--- src/rtl/ex_mem_pipe_stage.sv ---
// rtl/ex_mem_pipe_stage.sv - elastic EX->MEM pipeline register; PIPE_SKID_EN selects the two-entry skid buffer
// State updates on the falling clock edge; outputs come straight from the main register.
module ex_mem_pipe_stage #(
  parameter int XLEN   = 32,
  parameter int RD_W   = 5,
  parameter int RSRC_W = 2
) (
  input  logic              clk,
  input  logic              rst_n,
  input  logic              ValidE,
  output logic              ReadyE,
  input  logic              RegWriteE,
  input  logic [RSRC_W-1:0] ResultSrcE,
  input  logic              MemWriteE,
  input  logic [XLEN-1:0]   ALUResultE,
  input  logic [XLEN-1:0]   WriteDataE,
  input  logic [XLEN-1:0]   PCPlus4E,
  input  logic [RD_W-1:0]   RdE,
  input  logic              FlushE,
  output logic              ValidM,
  input  logic              ReadyM,
  output logic              RegWriteM,
  output logic [RSRC_W-1:0] ResultSrcM,
  output logic              MemWriteM,
  output logic [XLEN-1:0]   ALUResultM,
  output logic [XLEN-1:0]   WriteDataM,
  output logic [RD_W-1:0]   RdM,
  output logic [XLEN-1:0]   PCPlus4M,
  output logic              FwdRegWriteM,
  output logic [RD_W-1:0]   FwdRdM
);

  localparam int BW = 2 + RSRC_W + 3 * XLEN + RD_W;

  typedef enum logic [1:0] {EMPTY = 2'd0, ONE = 2'd1, TWO = 2'd2} state_t;

  state_t        state;
  logic [BW-1:0] in_bundle;
  logic [BW-1:0] main_q;
  logic          valid_q;
  logic          in_xfer;
  logic          out_xfer;
  logic          reg_write_q;
  logic          mem_write_q;

  assign in_bundle = {RegWriteE, ResultSrcE, MemWriteE, ALUResultE, WriteDataE, RdE, PCPlus4E};
  assign in_xfer   = ValidE & ReadyE;
  assign out_xfer  = valid_q & ReadyM;

`ifdef PIPE_SKID_EN
  logic [BW-1:0] skid_q;
  logic          ready_q;

  // ready_q mirrors "skid empty" so ReadyE never sees ReadyM combinationally
  always_ff @(negedge clk or negedge rst_n) begin
    if (!rst_n) begin
      state   <= EMPTY;
      valid_q <= 1'b0;
      ready_q <= 1'b1;
      main_q  <= '0;
      skid_q  <= '0;
    end else if (FlushE) begin
      state   <= EMPTY;
      valid_q <= 1'b0;
      ready_q <= 1'b1;
    end else begin
      case (state)
        EMPTY: if (in_xfer) begin
          main_q  <= in_bundle;
          valid_q <= 1'b1;
          state   <= ONE;
        end
        ONE: begin
          if (in_xfer && out_xfer) begin
            main_q <= in_bundle;
          end else if (in_xfer) begin
            skid_q  <= in_bundle;
            ready_q <= 1'b0;
            state   <= TWO;
          end else if (out_xfer) begin
            valid_q <= 1'b0;
            state   <= EMPTY;
          end
        end
        TWO: if (out_xfer) begin
          main_q  <= skid_q;
          ready_q <= 1'b1;
          state   <= ONE;
        end
        default: begin
          state   <= EMPTY;
          valid_q <= 1'b0;
          ready_q <= 1'b1;
        end
      endcase
    end
  end

  assign ReadyE = ready_q;
`else
  always_ff @(negedge clk or negedge rst_n) begin
    if (!rst_n) begin
      state   <= EMPTY;
      valid_q <= 1'b0;
      main_q  <= '0;
    end else if (FlushE) begin
      state   <= EMPTY;
      valid_q <= 1'b0;
    end else begin
      case (state)
        EMPTY: if (in_xfer) begin
          main_q  <= in_bundle;
          valid_q <= 1'b1;
          state   <= ONE;
        end
        ONE: begin
          // accepting while full implies MEM is draining this same edge
          if (in_xfer) begin
            main_q <= in_bundle;
          end else if (out_xfer) begin
            valid_q <= 1'b0;
            state   <= EMPTY;
          end
        end
        default: begin
          state   <= EMPTY;
          valid_q <= 1'b0;
        end
      endcase
    end
  end

  assign ReadyE = ReadyM | ~valid_q;
`endif

  assign {reg_write_q, ResultSrcM, mem_write_q, ALUResultM, WriteDataM, RdM, PCPlus4M} = main_q;

  assign ValidM       = valid_q;
  assign RegWriteM    = reg_write_q & valid_q;
  assign MemWriteM    = mem_write_q & valid_q;
  assign FwdRegWriteM = reg_write_q & valid_q;
  assign FwdRdM       = FwdRegWriteM ? RdM : '0;

endmodule

--- config.mk ---
export PLATFORM = ihp-sg13g2
export DESIGN_NAME = ex_mem_pipe_stage
export DESIGN_NICKNAME = d
export VERILOG_FILES = /design/src/rtl/ex_mem_pipe_stage.sv
export SDC_FILE = /design/constraint.sdc
export NUM_CORES = 1
export LEC_CHECK = 0
export BUFFER_PORTS_ARGS = -buffer_cell sg13g2_buf_2
export CAP_MARGIN = 0
export CORE_AREA = 18 18 174 177
export CTS_CLUSTER_SIZE = 7
export DETAILED_ROUTE_END_ITERATION = 8
export DIE_AREA = 0 0 192 195
export HOLD_SLACK_MARGIN = 0.05
export PLACE_DENSITY = 0.65
export SLEW_MARGIN = 20
export SYNTH_ARGS = -nofsm -noshare
export SYNTH_HDL_FRONTEND = slang
export SYNTH_SLANG_ARGS = --single-unit
--- constraint.sdc ---
create_clock -name clk -period 2.13 [get_ports clk]
set_clock_uncertainty 0.2 [all_clocks]
set_input_delay 0.426 -clock clk [delete_from_list [all_inputs] [get_ports clk]]
set_output_delay 0.426 -clock clk [all_outputs]
set_load 0.01 [all_outputs]
==> results.yml, run 1 <==
run_status:
  status: "finished, violations left"
  violations: "fanout limit, setup timing"
layout:
  drive_above_1_share_pct: 47.71
  nFillCells: 1228
  utilization_pct: 55.85
  finish.instance_area_um2: 13460
  syn_to_final_growth_pct: 61.49
  nets: 827
  n_antenna_cell: 0
synth:
  ys.flop_type: "dfrbpq_1"
  synth_area_leader_cell: "dfrbpq_1"
  syn_inst: 341
  synthTopCellsByArea: "dfrbpq_1 62%, mux2_1 23%, buf_1 9.1%, buf_16 3.3%, buf_4 1.0%"
  synth_cell_types: 10
  yosysMostFrequentCell: "dfrbpq_1"
  synthTopCellsByCount: "106 x dfrbpq_1, 105 x buf_1, 105 x mux2_1"
  yosys_warnings: 1
  synth_fp_nets: 451
  yosysTopAreaCellShare_pct: 62.30
  synth.yosys.seq_area_share_pct: 62.30
  synth.avg_cell_area_um2: 24.44
  syn_area_um2: 8335
  synth_seq_cells: 106
pwr:
  total_power_w: 0.006585
  power_density_nw_per_um2: 489.2
  p_leak_nw: 818.2
  vdd_drop_max_v: 0.006733
clock_tree:
  cts.path.max_buffers: 2
  clock-root-buffer: "buf_8"
  cts_buffers: 17
  path_clk_slew_ns: 0.02
  postCtsHoldBufs: 0
  insertion_delay_ns: 0.31
  clock_sinks: 106
  cts_tree: "done"
  cts_max_level: 4
worst_setup_path:
  startpoint_type: "register"
  required_ns: 1.50
  crit_type: "register to primary output"
  end_kind: "primary output"
  crit_path_max_fanout: 6
  crit_arrival_ns: 1.90
route:
  wl_metal2_mm: 11.77
  wl_metal4_um: 172
  drc: 0
  wirelength_mm: 20.33
  postRouteAntennaNets: 0
  wl_metal3_mm: 8.380
  routedWlPerCell_um: 28.19
  vias_per_cell: 4.714
  drtIter0Drc: 162
  dr.pass1.iters: 4
  vias: 3399
place:
  port_buffers: 222
  place_congestion: 0.6017
  placed_cell_area_um2: 10160
  preCtsSetupSlack_ns: -0.4278
  post-dp-hpwl_mm: 14.06
timing:
  finalSetupViolations: 217
  finalWorstSetupSlack_ns: -0.4009
  fanout_violations: 1
  drv_slew: 0
  slew_headroom_pct: 93.09
  tightest_slew_ns: 0.1733
  hold_viol_final: 0
  whs_ns: 0.1132
  rsz0062_at_grt: "yes"
floorplanning:
  row_count: 41
  pin_count: 223
  dieHeight_um: 195
  die_w_um: 192
  nWellTaps: 0
  initial_core_util_pct: 34.58
  core_um2: 24100
  dieArea_um2: 37440
global_routing:
  grt_max_degree: 17
  grt_overflow: 0
  grt_pass1_wl_mm: 28.25
  grt_pass1_vias: 3730
  grt_use_total_pct: 6.935
  grt_antenna_before_repair: 0
hold_path:
  hold_path.class: "register to register"
job:
  cap_violations: 0
## logic make-up after synthesis
group / after synthesis / synth area share [%]
flip-flops: 106 / 62.30
buffers and inverters: 119 / 13.58
multiplexers: 105 / 22.86
AND/OR/NAND/NOR: 10 / 1.154
AO/OA/AOI/OAI: 1 / 0.1088
## layer usage
metal / global-route usage, % / vias up / share of wire [%]
Metal2: 18.03 / 1482 / 58
Metal4: 0 / 0 / 0.85
Metal5: 0 / - / 0
Metal1: - / 1893 / -
Metal3: 10.45 / 24 / 41
## sequential cells by signal, indices dropped and copies added (netlist names)
register	flops
state	1
main_q	105
## worst max-delay path, cell delays in order, from the launching register on
cell	delay, ns
dfrbpq_2	0.19
and2_2	0.13
and2_1	0.11
buf_2	0.10
## area by class of cell
cell class	count	area, um^2	share of cell area [%]
sequential	106	5294	39.33
timing repair buffer	369	4788	35.57
multi-input combinational	116	2014	14.96
clock buffer	17	749.3	5.567
clock inverter	112	609.6	4.529
inverter	1	5.443	0.04044
## metrics by stage
step	setup TNS, ns	cells
2_1_floorplan	-25.45	341
3_3_place_gp	-55.23	504
3_5_place_dp	-54.04	504
4_1_cts	-24.91	702
5_1_grt	-30.33	721
6_report	-25.35	721
## report_power, final
group	switching, W	internal, W
clock	0.000878	0.00129
sequential	0.000140	0.00312
combinational	0.000367	0.000788
total	0.00139	0.00520
## cell usage in the layout, fill, tap and decap left out, drive strengths merged
cell type / Yosys / routed
nor2b: 1 / 1
mux2: 105 / 105
a21oi: 1 / 1
nand2b: 1 / 1
inv: 2 / 113
buf: 117 / 386
dfrbpq: 106 / 106
and2: 8 / 8
## final timing paths
kind | start | endpoint | slack [ns] | cells past startpoint
worst max register to register | state[0] | main_q[22] | 0.93 | 6
min in group asynchronous | rst_n | main_q[11] | 1.38 | 2
worst max-delay path | main_q[104] | FwdRdM[3] | -0.40 | 3
worst min register to register | main_q[47] | main_q[47] | 0.11 | 1
max in group asynchronous | rst_n | main_q[78] | 0.19 | 3
worst min-delay path | main_q[47] | main_q[47] | 0.11 | 1
## repair_timing
action	4_1_cts	5_1_grt
setup buffers	70	19
gates resized for setup	67	69
endpoints found under the setup margin	212	214
pin swaps	4	4
No activity file was read; power rests on OpenSTA's default activity.
==> inputs of run 2 (changes only) <==
--- a/config.mk
+++ b/config.mk
@@ -8,10 +8,10 @@
 export BUFFER_PORTS_ARGS = -buffer_cell sg13g2_buf_2
 export CAP_MARGIN = 0
-export CORE_AREA = 18 18 174 177
+export CORE_AREA = 18 18 146 149
 export CTS_CLUSTER_SIZE = 7
 export DETAILED_ROUTE_END_ITERATION = 8
-export DIE_AREA = 0 0 192 195
+export DIE_AREA = 0 0 164 167
 export HOLD_SLACK_MARGIN = 0.05
-export PLACE_DENSITY = 0.65
+export PLACE_DENSITY = 0.9
 export SLEW_MARGIN = 20
 export SYNTH_ARGS = -nofsm -noshare
--- a/constraint.sdc
+++ b/constraint.sdc
@@ -3,3 +3,3 @@
 set_input_delay 0.426 -clock clk [delete_from_list [all_inputs] [get_ports clk]]
 set_output_delay 0.426 -clock clk [all_outputs]
-set_load 0.01 [all_outputs]
+set_load 0.02 [all_outputs]
==> results.yml, run 2 (synthesized netlist as in run 1, its figures left out) <==
route:
  vias_per_cell: 6.067
  drtIter0Drc: 449
  drc: 0
  routedWlPerCell_um: 43.02
  postRouteAntennaNets: 0
  wirelength_mm: 31.62
  vias: 4459
  dr.pass1.iters: 5
timing:
  rsz0062_at_grt: "yes"
  drv_slew: 0
  slew_headroom_pct: 92.22
  tightest_slew_ns: 0.1952
  finalSetupViolations: 218
  hold_viol_final: 0
  fanout_violations: 1
  finalWorstSetupSlack_ns: -0.5194
  whs_ns: 0.1315
clock_tree:
  clock-root-buffer: "buf_4"
  cts_buffers: 17
  cts_tree: "done"
  insertion_delay_ns: 0.34
  clock_sinks: 106
  cts_max_level: 4
  path_clk_slew_ns: 0.07
  cts.path.max_buffers: 2
place:
  preCtsSetupSlack_ns: -0.4424
  port_buffers: 222
  post-dp-hpwl_mm: 14.46
  place_congestion: 0.5779
  placed_cell_area_um2: 10220
floorplanning:
  die_w_um: 164
  core_um2: 16410
  nWellTaps: 0
  initial_core_util_pct: 50.80
  dieArea_um2: 27390
  row_count: 34
  dieHeight_um: 167
  pin_count: 223
worst_setup_path:
  rr_worst_depth: 8
  crit_arrival_ns: 2.02
  startpoint_type: "register"
  required_ns: 1.50
  end_kind: "primary output"
  r2r_setup_slack_ns: 0.78
  crit_path_max_fanout: 6
  crit_type: "register to primary output"
global_routing:
  grt_overflow: 0
  grt_pass1_wl_mm: 37.53
  grt_antenna_before_repair: 0
  grt_use_total_pct: 13.04
  grt_max_degree: 17
  grt_pass1_vias: 4195
hold_path:
  hold_path.class: "register to register"
  min_path_cells: 1
pwr:
  clkPwrFrac_pct: 26.5
  vdd_drop_max_v: 0.006125
  p_sw_w: 0.001903
  p_int_w: 0.004964
  p_leak_nw: 342.8
  power_density_nw_per_um2: 472.2
  swShare_pct: 27.71
  seqPwrFrac_pct: 49.1
  combPwrFrac_pct: 24.4
layout:
  largest_reg_flops: 105
  drive_above_1_share_pct: 55.78
  largestRegisters: "main_q x105, state x1"
  n_antenna_cell: 0
  nets: 841
  mostFrequentLayoutCells: "149 x buf_8, 120 x buf_2, 113 x inv_1"
  nFillCells: 359
  max_flop_register: "main_q"
  finish.instance_area_um2: 14540
  syn_to_final_growth_pct: 74.49
  utilization_pct: 88.63
  final_common_cell: "buf_8"
run_status:
  status: "finished, violations left"
  violations: "fanout limit, setup timing"
job:
  cap_violations: 0
==> run 2: stage by stage <==
stage / TNS [ns] / instances / total power [W]
finish: -39.13 / 735 / 0.006867
global route: -43.46 / 735 / 0.007113
CTS: -22.87 / 696 / 0.006385
detailed placement: -47.29 / 502 / 0.004330
global placement: -47.50 / 502 / 0.004297
floorplan: -28.67 / 341 / 0.003973
==> run 2: final cells by class <==
| cell class | count | area, um^2 | area share, % |
|---|---|---|---|
| Timing Repair Buffer | 383 | 6129 | 42.14 |
| Sequential cell | 106 | 5383 | 37.01 |
| Multi-Input combinational cell | 116 | 2025 | 13.92 |
| Clock inverter | 112 | 609.6 | 4.192 |
| Clock buffer | 17 | 391.9 | 2.695 |
| Inverter | 1 | 5.443 | 0.03743 |
==> run 2: power groups by stage <==
| stage | registers, W | logic (W) | clock network [W] |
|---|---|---|---|
| floorplan | 0.00316 | 0.000602 | 0.000214 |
| CTS | 0.00333 | 0.00150 | 0.00155 |
| global placement | 0.00319 | 0.000889 | 0.000214 |
| detailed placement | 0.00320 | 0.000912 | 0.000214 |
| global route | 0.00339 | 0.00173 | 0.00199 |
| finish | 0.00337 | 0.00168 | 0.00182 |
==> run 2: layer usage <==
layer,wire length [um],global-route usage [%],vias up
Metal1,-,-,1910
Metal2,16520,35.41,2234
Metal3,12280,17.41,301
Metal4,2605,1.043,14
Metal5,221,0.2362,-
==> run 2: worst paths after layout <==
check                              to         from
hold / removal             main_q[64]   main_q[64]
max in group asynchronous  main_q[12]        rst_n
hold reg to reg            main_q[64]   main_q[64]
setup reg to reg           main_q[15]     state[0]
setup / recovery            FwdRdM[1]  main_q[104]
min in group asynchronous  main_q[97]        rst_n
==> run 2: critical path, stage by stage, from the launching register on <==
cell and delay, ns:
dfrbpq_2 0.22, and2_2 0.14, and2_2 0.14, buf_8 0.09
==> run 2: what timing repair did <==
action | 4_1_cts | 5_1_grt
gates resized for setup | 244 | 34
pin swaps | 5 | 1
setup buffers | 66 | 39
setup endpoints to repair | 197 | 206
hold buffers | 0 | 0
==> inputs of run 3 (changes only) <==
Settings changed: ABC_AREA set to 1, CORE_AREA 18 18 146 149 to 18 18 151 154, DIE_AREA 0 0 164 167 to 0 0 169 172.
==> results.yml, run 3 <==
place:
  port_buffers: 222
  placed_cells: 758
  placed_cell_area_um2: 11430
  place_congestion: 0.5927
  post-dp-hpwl_mm: 18.46
clock_tree:
  clock_sinks: 106
  postCtsHoldBufs: 0
  cts_buffers: 17
  clock-root-buffer: "buf_4"
  cts.path.max_buffers: 2
  cts_max_level: 4
synth:
  ys.flop_type: "dfrbpq_1"
  syn_inst: 577
  synth.avg_cell_area_um2: 16.13
  synth.yosys.seq_area_share_pct: 55.78
  synthTopCellsByArea: "dfrbpq_1 56%, nand2_1 13%, nand3_1 10%, buf_1 9.0%, nand2_2 6.0%"
  yosys_warnings: 1
  synth_cell_types: 14
  synth_fp_nets: 687
  yosysTopAreaCellShare_pct: 55.78
  yosysMostFrequentCell: "nand2_1"
  synthTopCellsByCount: "163 x nand2_1, 116 x buf_1, 106 x dfrbpq_1"
  synth_area_leader_cell: "dfrbpq_1"
  synth_seq_cells: 106
  syn_area_um2: 9310
floorplanning:
  initial_core_util_pct: 53.12
  dieHeight_um: 172
  pin_count: 223
  die_w_um: 169
  row_count: 35
global_routing:
  grt_max_degree: 17
  grt_antenna_before_repair: 0
timing:
  worst_endpoint: "FwdRdM[2]"
  worstEndpointType: "output port"
run_status:
  lastStage: "global routing (5_1_grt)"
  status: "did not finish"
  tool.error: "[ERROR DPL-0033] detailed placement checks failed during check placement."
==> run 3: cell count changes after synthesis, sizes merged <==
cell,change
and2,-8
buf,+23
inv,+3
mux2,-105
nand2,+214
nand2b,-1
nand3,+105
nor2,+1
nor2b,+4
==> run 3: stage by stage <==
step           setup TNS (ns)  util, %  setup WS (ns)  hold slack, ns
2_1_floorplan          -17.93        -        -0.1880         0.06303
3_3_place_gp           -38.92    65.19        -0.3298         0.07441
3_5_place_dp           -42.53    65.19        -0.3811         0.07807
4_1_cts                -24.32    85.90        -0.4569         0.09913
==> run 3: repair_timing <==
| item | in CTS |
|---|---|
| setup buffers | 83 |
| gates resized for setup | 244 |
| pin swaps | 4 |
| endpoints found under the setup margin | 156 |
==> run 3: logic make-up after synthesis <==
group / count (synthesis) / share of synthesized area, %
AOI/OAI and AO/OA: 1 / 0.09745
buffers and inverters: 145 / 14.62
DFF: 106 / 55.78
and+or+nand+nor: 325 / 29.51
==> inputs of run 4 (changes only) <==
Settings changed: CORE_AREA 18 18 151 154 to 18 18 172 175, CTS_CLUSTER_SIZE 7 to unset, DIE_AREA 0 0 169 172 to 0 0 190 193, HOLD_SLACK_MARGIN 0.05 to unset, PLACE_DENSITY 0.9 to unset, PLACE_DENSITY_LB_ADDON set to 0.15.
==> results.yml, run 4 <==
run_status:
  status: "finished, violations left"
  violations: "fanout limit, setup timing"
worst_setup_path:
  timing.rr.start: "state[0]"
  end_kind: "primary output"
  rr_worst_depth: 7
  crit_path_max_fanout: 4
  crit_type: "register to primary output"
  startpoint_type: "register"
  cpPeakStageDelay_ns: 0.20
  crit_family: "buffers and inverters"
  cpMostUsedCell: "buf_16"
  cp_slowest_cell: "dfrbpq_2"
  crit_path_cell_trace: "nand2_2, buf_8, buf_16, buf_16, buf_16"
  critPathBufInv: 4
  r2r_end: "main_q[82]"
  r2r_setup_slack_ns: 1.04
  crit_arrival_ns: 1.96
  required_ns: 1.50
layout:
  drive_above_1_share_pct: 62.26
  nets: 1097
  n_antenna_cell: 0
  mostFrequentLayoutCells: "176 x nand2_2, 153 x buf_8, 129 x buf_2"
  max_flop_register: "main_q"
  final_common_cell: "nand2_2"
  largest_reg_flops: 105
  syn_to_final_growth_pct: 79.11
  utilization_pct: 70.05
  largestRegisters: "main_q x105, state x1"
  finish.instance_area_um2: 16670
synth:
  syn_area_um2: 9310
  yosysMostFrequentCell: "nand2_1"
  synth.yosys.seq_area_share_pct: 55.78
  synthTopCellsByCount: "163 x nand2_1, 116 x buf_1, 106 x dfrbpq_1"
  yosys_warnings: 1
  yosysTopAreaCellShare_pct: 55.78
  syn_inst: 577
  synth_seq_cells: 106
  synth_area_leader_cell: "dfrbpq_1"
  synth.avg_cell_area_um2: 16.13
  ys.flop_type: "dfrbpq_1"
  synth_fp_nets: 687
  synth_cell_types: 14
  synthTopCellsByArea: "dfrbpq_1 56%, nand2_1 13%, nand3_1 10%, buf_1 9.0%, nand2_2 6.0%"
place:
  port_buffers: 222
  placed_cell_area_um2: 11320
  post-dp-hpwl_mm: 17.75
  place_congestion: 0.5876
hold_path:
  hold_path.class: "register to register"
  hold_start: "main_q[26]"
  min_path_cells: 2
  worstHoldEndpoint: "main_q[26]"
timing:
  slew_headroom_pct: 93.28
  tightest_slew_ns: 0.1684
  rsz0062_at_grt: "yes"
  drv_slew: 0
  finalWorstSetupSlack_ns: -0.4534
  fanout_violations: 1
  hold_viol_final: 0
  finalSetupViolations: 202
floorplanning:
  dieHeight_um: 193
  pin_count: 223
  core_um2: 23800
  die_w_um: 190
  row_count: 41
  nWellTaps: 0
  dieArea_um2: 36670
  initial_core_util_pct: 39.11
clock_tree:
  clock-root-buffer: "buf_8"
  path_clk_slew_ns: 0.02
  insertion_delay_ns: 0.30
  cts_tree: "done"
  cts_buffers: 17
  cts_max_level: 4
  cts.path.max_buffers: 2
  postCtsHoldBufs: 0
  clock_sinks: 106
route:
  drc: 0
  postRouteAntennaNets: 0
  vias_per_cell: 4.844
  dr.pass1.iters: 4
  routedWlPerCell_um: 26.09
  drtIter0Drc: 257
  vias: 4800
  wirelength_mm: 25.85
pwr:
  power_density_nw_per_um2: 420.1
  total_power_w: 0.007005
  vdd_drop_max_v: 0.007913
  p_leak_nw: 664.6
global_routing:
  grt_pass1_vias: 5152
  grt_pass1_wl_mm: 36.98
  grt_overflow: 0
  grt_use_total_pct: 8.973
  grt_antenna_before_repair: 0
  grt_max_degree: 17
job:
  cap_violations: 0
run 4: where the power goes:
group / switching, W / internal [W] / total [W]
sequential: 0.000163 / 0.00311 / 0.00327
combinational: 0.000591 / 0.000962 / 0.00155
clock: 0.000889 / 0.00129 / 0.00218
run 4: kinds of logic (layout without fill, tap and decap cells):
kind of cell | Yosys count | count (layout) | share of synthesized area (%)
compound gates | 1 | 1 | 0.09745
buf+inv | 145 | 559 | 14.62
flops | 106 | 106 | 55.78
simple gates | 325 | 325 | 29.51
run 4: final cells by class:
cell class,instances,area (um^2)
Inverter,4,39.92
Timing Repair Buffer,426,6666
Multi-Input combinational cell,326,3228
Clock buffer,17,749.3
Fill cell,1035,7131
Sequential cell,106,5382
Clock inverter,112,609.6
run 4: worst reg2reg max path, stage delays in order (launching register included):
cell	delay, ns
dfrbpq_2	0.19
nand2_2	0.06
buf_8	0.08
nand2_2	0.12
buf_8	0.15
buf_16	0.10
nand2_2	0.03
nand2_1	0.06
run 4: worst max path at each step:
stage	start	to	slack, ns	cells after the start
floorplan	ValidE	main_q[69]	-0.19	9
global placement	ValidE	main_q[98]	-0.37	8
detailed placement	ValidE	main_q[61]	-0.40	9
CTS	state[0]	FwdRdM[3]	-0.45	5
global route	state[0]	FwdRdM[3]	-0.53	5
finish	state[0]	ReadyE	-0.45	5
run 4: stage by stage:
| stage | hold slack [ns] | instances | setup TNS [ns] | setup WS (ns) |
|---|---|---|---|---|
| floorplan | 0.06303 | 577 | -17.93 | -0.1880 |
| global placement | 0.07403 | 755 | -42.63 | -0.3725 |
| detailed placement | 0.07801 | 755 | -44.43 | -0.3966 |
| CTS | 0.09513 | 963 | -24.10 | -0.4507 |
| global route | 0.1104 | 991 | -28.63 | -0.5299 |
| finish | 0.09724 | 991 | -20.99 | -0.4534 |
run 4: per-layer routing:
metal | wire (um) | GRT usage (%) | vias to the layer above
Metal1 | - | - | 2648
Metal2 | 14460 | 22.74 | 2074
Metal3 | 10940 | 14.13 | 68
Metal4 | 432 | 0.08699 | 10
Metal5 | 15 | 0 | -
run 4: what timing repair did:
action	CTS	global route
resized for setup	259	181
setup endpoints to repair	206	216
setup buffers	80	31
pin swaps	3	16
